`config.mk`:
```
export PLATFORM = ihp-sg13g2
export DESIGN_NAME = prefetch_queue
export DESIGN_NICKNAME = d
export VERILOG_FILES = /design/src/rtl/prefetch_queue.sv
export SDC_FILE = /design/constraint.sdc
export NUM_CORES = 1
export LEC_CHECK = 0
export ABC_CLOCK_PERIOD_IN_PS = 4000
export BUFFER_PORTS_ARGS = -buffer_cell sg13g2_buf_4
export CAP_MARGIN = 20
export CORE_MARGIN = 17
export CORE_UTILIZATION = 50
export CTS_BUF_LIST = sg13g2_buf_16
export DETAILED_ROUTE_END_ITERATION = 8
export PLACE_DENSITY = 0.78
export SYNTH_ARGS = -nofsm -noshare
export SYNTH_HDL_FRONTEND = slang
export SYNTH_SLANG_ARGS = --single-unit
```
`constraint.sdc`:
```
create_clock -name clk -period 4 [get_ports clk]
set_clock_uncertainty 0.05 [all_clocks]
set_input_delay 0.8 -clock clk [delete_from_list [all_inputs] [get_ports clk]]
set_output_delay 0.8 -clock clk [all_outputs]
set_load 0.02 [all_outputs]
```
`src/rtl/prefetch_queue.sv`:
```
// Instruction prefetch queue: issues code fetches at PS:PC, buffers opcode bytes and
// presents the head of the stream to pre-decode.
module prefetch_queue #(
    parameter int unsigned DEPTH = 6,
    parameter int unsigned PEEK  = 6
) (
    input  logic              clk,
    input  logic              reset,
    input  logic              flush,
    input  logic [15:0]       flush_ps,
    input  logic [15:0]       flush_pc,
    output logic              fetch_req,
    output logic [19:0]       fetch_addr,
    input  logic              fetch_ack,
    input  logic [15:0]       fetch_data,
    output logic [8*PEEK-1:0] q_data,
    output logic [3:0]        q_count,
    output logic [15:0]       q_pc,
    input  logic [3:0]        consume
);

    localparam int unsigned QW = 8 * DEPTH;

    logic [QW-1:0] q_buf, q_buf_n, shifted;
    logic [3:0]    cnt_n, cons, rem, acc_n, free_n, fsize;
    logic [15:0]   q_pc_n, ps, ps_n, fpc, fpc_n;
    logic [19:0]   fetch_addr_n;
    logic          discard, discard_n, fetch_req_n;
    logic          accept, two;
    logic [7:0]    byte0, byte1;

    // Next-state: retire, append, then decide whether a new fetch may issue.
    always_comb begin
        cons         = (consume > q_count) ? q_count : consume;
        rem          = q_count - cons;
        two          = ~fpc[0];
        fsize        = two ? 4'd2 : 4'd1;
        accept       = fetch_req & fetch_ack & ~discard & ~flush;
        acc_n        = accept ? fsize : 4'd0;
        byte0        = two ? fetch_data[7:0] : fetch_data[15:8];
        byte1        = fetch_data[15:8];
        shifted      = q_buf >> {cons, 3'b000};
        q_buf_n      = shifted;
        cnt_n        = rem + acc_n;
        free_n       = 4'(DEPTH) - cnt_n;
        q_pc_n       = q_pc + {12'd0, cons};
        ps_n         = ps;
        fpc_n        = accept ? (fpc + {12'd0, fsize}) : fpc;
        discard_n    = discard;
        fetch_req_n  = fetch_req;
        fetch_addr_n = fetch_addr;

        for (int unsigned i = 0; i < DEPTH; i++) begin
            if (accept && 4'(i) == rem)
                q_buf_n[8*i +: 8] = byte0;
            if (accept && two && 4'(i) == rem + 4'd1)
                q_buf_n[8*i +: 8] = byte1;
        end

        // An ack always ends the bus cycle; a discarded one just drops its data.
        if (fetch_req && fetch_ack) begin
            discard_n   = 1'b0;
            fetch_req_n = 1'b0;
        end

        if (flush) begin
            cnt_n     = 4'd0;
            q_pc_n    = flush_pc;
            ps_n      = flush_ps;
            fpc_n     = flush_pc;
            discard_n = fetch_req & ~fetch_ack;
        end else if (!fetch_req && free_n >= fsize) begin
            fetch_req_n  = 1'b1;
            fetch_addr_n = {ps, 4'h0} + {4'h0, fpc};
        end
    end

    always_ff @(posedge clk or posedge reset) begin
        if (reset) begin
            q_buf      <= '0;
            q_count    <= 4'd0;
            q_pc       <= 16'd0;
            ps         <= 16'hFFFF;
            fpc        <= 16'd0;
            discard    <= 1'b0;
            fetch_req  <= 1'b0;
            fetch_addr <= 20'd0;
        end else begin
            q_buf      <= q_buf_n;
            q_count    <= cnt_n;
            q_pc       <= q_pc_n;
            ps         <= ps_n;
            fpc        <= fpc_n;
            discard    <= discard_n;
            fetch_req  <= fetch_req_n;
            fetch_addr <= fetch_addr_n;
        end
    end

    assign q_data = q_buf[8*PEEK-1:0];

endmodule
```
==> results of run 1 <==
where the power goes:
part	internal (uW)	switching, uW
logic	593	550
clock network	1770	588
registers	2020	184
worst max-delay path, cell delays in order:
cell and delay [ns]:
buf_4 0.07, nor2b_2 0.10, o21ai_1 0.28, a21oi_1 0.16
o21ai_1 0.11, and2_1 0.16, nand4_1 0.13, nor3_1 0.47
nand2b_1 0.21, buf_1 0.17, nor2_1 0.06, a21oi_1 0.07
state kept, by name, indices dropped and copies added, names as in the netlist:
signal      count
discard         1
q_count         4
ps             16
fetch_req       1
fpc            16
q_pc           16
q_data         48
fetch_addr     20
layout make-up:
type                            instances  area (sq um)  share of cell area [%]
Multi-Input combinational cell        722          7978                   41.89
Sequential cell                       122          5977                   31.38
Timing Repair Buffer                  225          2680                   14.07
Clock buffer                           49          2223                   11.67
Inverter                               27         154.2                  0.8098
Clock inverter                          6         32.66                  0.1715
worst max path at each step:
| stage | endpoint | start |
|---|---|---|
| floorplan | discard$_DFFE_PP0P_ | reset |
| global placement | fetch_addr[0]$_DFFE_PP0P_ | consume[3] |
| detailed placement | q_data[5]$_DFFE_PP0P_ | consume[0] |
| CTS | q_data[7]$_DFFE_PP0P_ | consume[0] |
| global route | q_data[7]$_DFFE_PP0P_ | consume[0] |
| finish | q_data[7]$_DFFE_PP0P_ | consume[0] |
cells by family (layout without fill, tap and decap cells):
| group | Yosys count | count (layout) | share of synthesized area [%] |
|---|---|---|---|
| simple gates | 309 | 309 | 17.79 |
| compound gates | 249 | 249 | 16.64 |
| flops | 122 | 122 | 39.63 |
| mux | 109 | 109 | 13.16 |
| buf+inv | 108 | 307 | 7.483 |
| xor+xnor | 55 | 55 | 5.294 |
metal layers:
layer   share of wire (%)  GRT usage (%)
Metal5               0.20              0
Metal2                 51          27.86
Metal4                6.0         0.5344
Metal3                 43          17.46
metrics by stage:
stage          setup slack (ns)  std cells
6_report                  1.290       1151
5_1_grt                   1.141       1151
4_1_cts                   1.342       1151
3_5_place_dp              1.086       1096
3_3_place_gp              1.105       1096
2_1_floorplan            0.8533        952
synth_stat cells (all sizes together):
master	instances
and3	4
o21ai	86
nor2	79
nand3	31
dfrbpq	122
and4	6
mux2	109
a221oi	21
nand2b	23
nand4	7
or2	20
nand2	72
xnor2	37
a21o	15
xor2	18
nand3b	1
nor4	3
a21oi	82
nor3	16
and2	24
a22oi	45
buf	81
nor2b	23
inv	27
placed cells by master (no fill, tap or decap), types with 37 or more instances in the layout:
cell / count
nand2_1: 71
nor2_1: 76
buf_16: 49
a22oi_1: 45
o21ai_1: 86
buf_1: 80
xnor2_1: 37
mux2_1: 105
dfrbpq_1: 122
a21oi_1: 82
buf_4: 144
==> flow_summary_export.csv, run 1 <==
group,metric,value,unit
clock_network,clkSlewWorstSetupHoldPaths,0.02,ns
synthesis,synth-seq-cells,122,
worst_hold_path,hold_path_end,"ps[9]$_DFFE_PP1P_",
route,drcViolationCount,0,
grt,grt_start_max_net_pins,17,
layout,fillers,1410,
power_and_ir_drop,pwr_density_cell,299.9,nW/um^2
floorplan,fp.dieH,207.7,microns
job,cap_violations,0,
clock_network,cts-htree-levels,5,
sta,fin_crit_sh,67.75,%
synthesis,synth_warnings,1,
worst_setup_path,required,4.10,ns
run_status,failed_checks,"fanout limit",
placement,gp_congestion,0.5278,
worst_setup_path,timing.reg2reg.setup_slack,1.54,ns
worst_setup_path,r2r-start,"q_count[2]$_DFF_PP0_",
route,wl_metal4,2191,microns
clock_network,clkSinkCount,122,
layout,area_delta_synth_final,26.26,%
sta,whs,0.2517,ns
synthesis,synth_area_leaders,"dfrbpq_1 (40%), mux2_1 (13%), o21ai_1 (5.2%)",
synthesis,yosysTopAreaCellShare,39.63,%
sta,rsz0062_at_grt,"false",
route,drt-metal2-wl,18310,microns
sta,final_max_slew_viol_count,0,
worst_hold_path,hp-class,"flop to flop",
synthesis,avgSynthCellArea,15.84,sq um
run_status,status,"finished with violations",
layout,n_antenna_cell,0,
route,dr.pass1.iters,4,
worst_setup_path,start_kind,"primary input",
clock_network,post-cts-setup-buffers,0,
sta,fin_setup_tns,0,ns
floorplan,row_count,45,
worst_setup_path,critPathKind,"primary input to flop",
route,ant_nets,0,
worst_setup_path,cp.arrival,2.81,ns
clock_network,cts_tree,"done",
route,num_vias,7830,
floorplan,num_tap_cells,0,
grt,grt_pass1_wl,54890,microns
layout,drive_gt1_share,18.85,%
synthesis,synth.net_count,1008,
floorplan,start_util,51.17,%
synthesis,synthDistinctLibCells,39,
grt,antenna_found_initial,0,
route,finalWirelength,36250,microns
clock_network,insertion_delay,0.29,ns
sta,min_period,2.710,ns
placement,placed_area,16790,sq um
worst_setup_path,r2r_end,"q_data[5]$_DFFE_PP0P_",
worst_setup_path,rr_worst_depth,14,
worst_hold_path,min_from,"ps[9]$_DFFE_PP1P_",
route,vias_per_cell,6.803,
worst_hold_path,hold_depth,2,
worst_setup_path,endpoint_kind,"flop",
sta,setup_viol,0,
placement,io_buffers,144,
sta,tightestPinTransition,0.6605,ns
power_and_ir_drop,leakage,0.8252,uW
floorplan,die_x,207.7,microns
clock_network,cts_buffer_depth,3,
route,wl_per_cell,31.50,microns
clock_network,cts_root_buf,"buf_16",
clock_network,cts_resized,0,
synthesis,ys_seq_area_share,39.63,%
grt,grt_usage,11.18,%
floorplan,pin_count,145,
layout,nets,1203,
placement,hpwl,27230,microns
sta,drv_fanout,1,
route,drt-initial-drc-count,520,
layout,finalCoreUtilization,64.61,%
power_and_ir_drop,vdd_ir_drop_max,7.751,mV
grt,grt_pass1_vias,7744,
grt,grt-ovfl-total,0,
sta,final-hold-violation-count,0,
synthesis,synthCells,952,
floorplan,coreArea,29470,sq um
synthesis,syn_area,15080,sq um
sta,fmax,369.0,MHz
power_and_ir_drop,finalPower,5712,uW
layout,fin_area,19040,sq um
floorplan,die_area,43130,sq um
route,wl_metal3,15670,microns
clock_network,cts_buffers,49,
worst_setup_path,path_max_fanout,8,
clock_network,postCtsHoldBufs,0,
sta,relSlewSlack,73.66,%
synthesis,synth_largest_area_cell,"dfrbpq_1",
Note: power is estimated with default switching activity, not from simulation.
==> run 2: changes to the inputs <==
ABC_CLOCK_PERIOD_IN_PS = 2800   (was 4000)
clock period = 2.8 ns   (was 4 ns; I/O delays follow)
==> run 2 against run 1 <==
- the run still ends with fanout limit unresolved
- critical path depth grew 1
- non-clock buffer count increased by 18
- sequential power rose by 44%
- cell count up 1.6%
- register-to-register slack got worse by 1.0 ns
- total power increased by 43%
- global-route usage hardly changed
- clock-buffer cell count unchanged
- critical path type unchanged
- worst setup slack worse by 0.82 ns
- final area up 0.73%
==> flow_summary_export.csv, run 2 (synthesized netlist as in run 1, its figures left out) <==
group,metric,value,unit
route,ant_nets,0,
floorplan,start_util,51.17,%
sta,fmax,429.5,MHz
sta,final_max_slew_viol_count,0,
sta,rsz0062_at_grt,"false",
worst_setup_path,cp.arrival,2.43,ns
sta,final-hold-violation-count,0,
worst_setup_path,cpMostUsedCell,"mux2_1",
worst_setup_path,critPathKind,"primary input to flop",
placement,gp_congestion,0.5910,
floorplan,pin_count,145,
clock_network,clkSlewWorstSetupHoldPaths,0.02,ns
clock_network,clkSinkCount,122,
route,drt-initial-drc-count,629,
layout,fillers,1417,
sta,fin_setup_tns,0,ns
clock_network,cts_resized,0,
grt,grtUsagemetal4,0.2877,%
power_and_ir_drop,pwr_density_cell,424.7,nW/um^2
worst_hold_path,hp-class,"flop to flop",
layout,drive_gt1_share,18.99,%
worst_setup_path,timing.critical_path.buf_inv,3,
job,cap_violations,0,
floorplan,num_tap_cells,0,
worst_setup_path,path_max_fanout,8,
worst_setup_path,required,2.91,ns
route,dr.pass1.iters,5,
floorplan,die_x,207.7,microns
grt,grt_start_max_net_pins,17,
sta,drv_fanout,1,
layout,fin_cells,1169,
grt,grt_usage,11.14,%
worst_setup_path,cp_slowest_cell,"and2_1",
layout,nets,1221,
clock_network,postCtsHoldBufs,0,
layout,largest_reg_flops,48,
worst_setup_path,endpoint_kind,"flop",
clock_network,post-cts-setup-buffers,0,
floorplan,die_area,43130,sq um
grt,antenna_found_initial,0,
layout,final_common_cell,"buf_4",
power_and_ir_drop,finalPower,8148,uW
clock_network,insertion_delay,0.29,ns
worst_setup_path,start_kind,"primary input",
grt,grtUsagemetal2,27.93,%
route,wl_per_cell,31.02,microns
layout,n_antenna_cell,0,
route,finalWirelength,36270,microns
floorplan,fp.dieH,207.7,microns
route,drcViolationCount,0,
clock_network,cts_buffer_depth,3,
floorplan,coreArea,29470,sq um
sta,tightestPinTransition,0.4621,ns
worst_setup_path,cpLargestDelayFamily,"simple AND/OR/NAND/NOR gates",
clock_network,cts_root_buf,"buf_16",
placement,hpwl,27860,microns
clock_network,cts_tree,"done",
worst_setup_path,crit_chain,"buf_4 > nand2b_1 > nand3_1 > a21o_1 > and2_1 > buf_2 > buf_1 > mux2_1 > a221oi_1 > nor2_1 > a21oi_1 > mux2_1 > o21ai_1",
grt,grt.busiest_layer,"Metal2",
layout,area_delta_synth_final,27.19,%
worst_setup_path,slowest_delay,0.26,ns
placement,io_buffers,144,
run_status,failed_checks,"fanout limit",
power_and_ir_drop,vdd_ir_drop_max,5.705,mV
route,vias_per_cell,6.689,
grt,gr-usage-metal3,17.48,%
placement,place_inst,1114,
route,num_vias,7820,
sta,relSlewSlack,81.57,%
sta,min_period,2.328,ns
clock_network,cts-htree-levels,5,
grt,grt-ovfl-total,0,
floorplan,row_count,45,
grt,grt_pass1_vias,7742,
run_status,status,"finished with violations",
layout,mostFrequentLayoutCells,"buf_4 (144), dfrbpq_1 (122), mux2_1 (105), buf_1 (94), o21ai_1 (86)",
power_and_ir_drop,leakage,0.8157,uW
clock_network,cts_buffers,49,
sta,fin_crit_sh,83.15,%
grt,grt_pass1_wl,54810,microns
sta,setup_viol,0,
-- run 2: worst paths after layout --
kind                                       from                   endpoint  slack, ns  depth (start not counted)
hold / removal                ps[9]$_DFFE_PP1P_          ps[9]$_DFFE_PP1P_       0.26                          2
max in group asynchronous                 reset         ps[12]$_DFFE_PP1P_       1.55                          5
min in group asynchronous                 reset  fetch_addr[5]$_DFFE_PP0P_       0.50                          2
setup reg to reg           q_count[2]$_DFF_PP0_     q_data[11]$_DFFE_PP0P_       0.54                         13
setup / recovery                     consume[3]     q_data[11]$_DFFE_PP0P_       0.47                         13
hold reg to reg               ps[9]$_DFFE_PP1P_          ps[9]$_DFFE_PP1P_       0.26                          2
-- run 2: per-layer routing --
layer | part of all wire (%) | wire length (microns)
Metal2 | 51 | 18610
Metal3 | 44 | 15840
Metal4 | 4.9 | 1783
Metal5 | 0.10 | 37
-- run 2: per-stage QoR --
stage	util, %	setup slack [ns]	area (sq um)	hold slack, ns
2_1_floorplan	-	0.5845	15080	0.2262
3_3_place_gp	57.43	0.3133	16930	0.2457
3_5_place_dp	57.43	0.2617	16930	0.2462
4_1_cts	65.08	0.5506	19180	0.2534
5_1_grt	65.08	0.3526	19180	0.2762
6_report	65.08	0.4717	19180	0.2567
-- run 2: final cells by class --
cell class / instances / area (sq um) / share of cell area, %
clock buffers: 49 / 2223 / 11.59
clock inverters: 6 / 32.66 / 0.1702
inverters: 27 / 156.0 / 0.8134
multi-input cells: 722 / 7978 / 41.59
repair buffers: 243 / 2818 / 14.69
flip-flops and latches: 122 / 5977 / 31.15
-- run 2: worst min-delay path, stage by stage (launching register included) --
cell and delay [ns]:
dfrbpq_1 0.18, nand2_1 0.05, o21ai_1 0.04
-- run 2: where the power goes --
part,switching (uW),internal (uW)
clock network,827,2540
logic,777,850
registers,271,2890
total,1880,6270
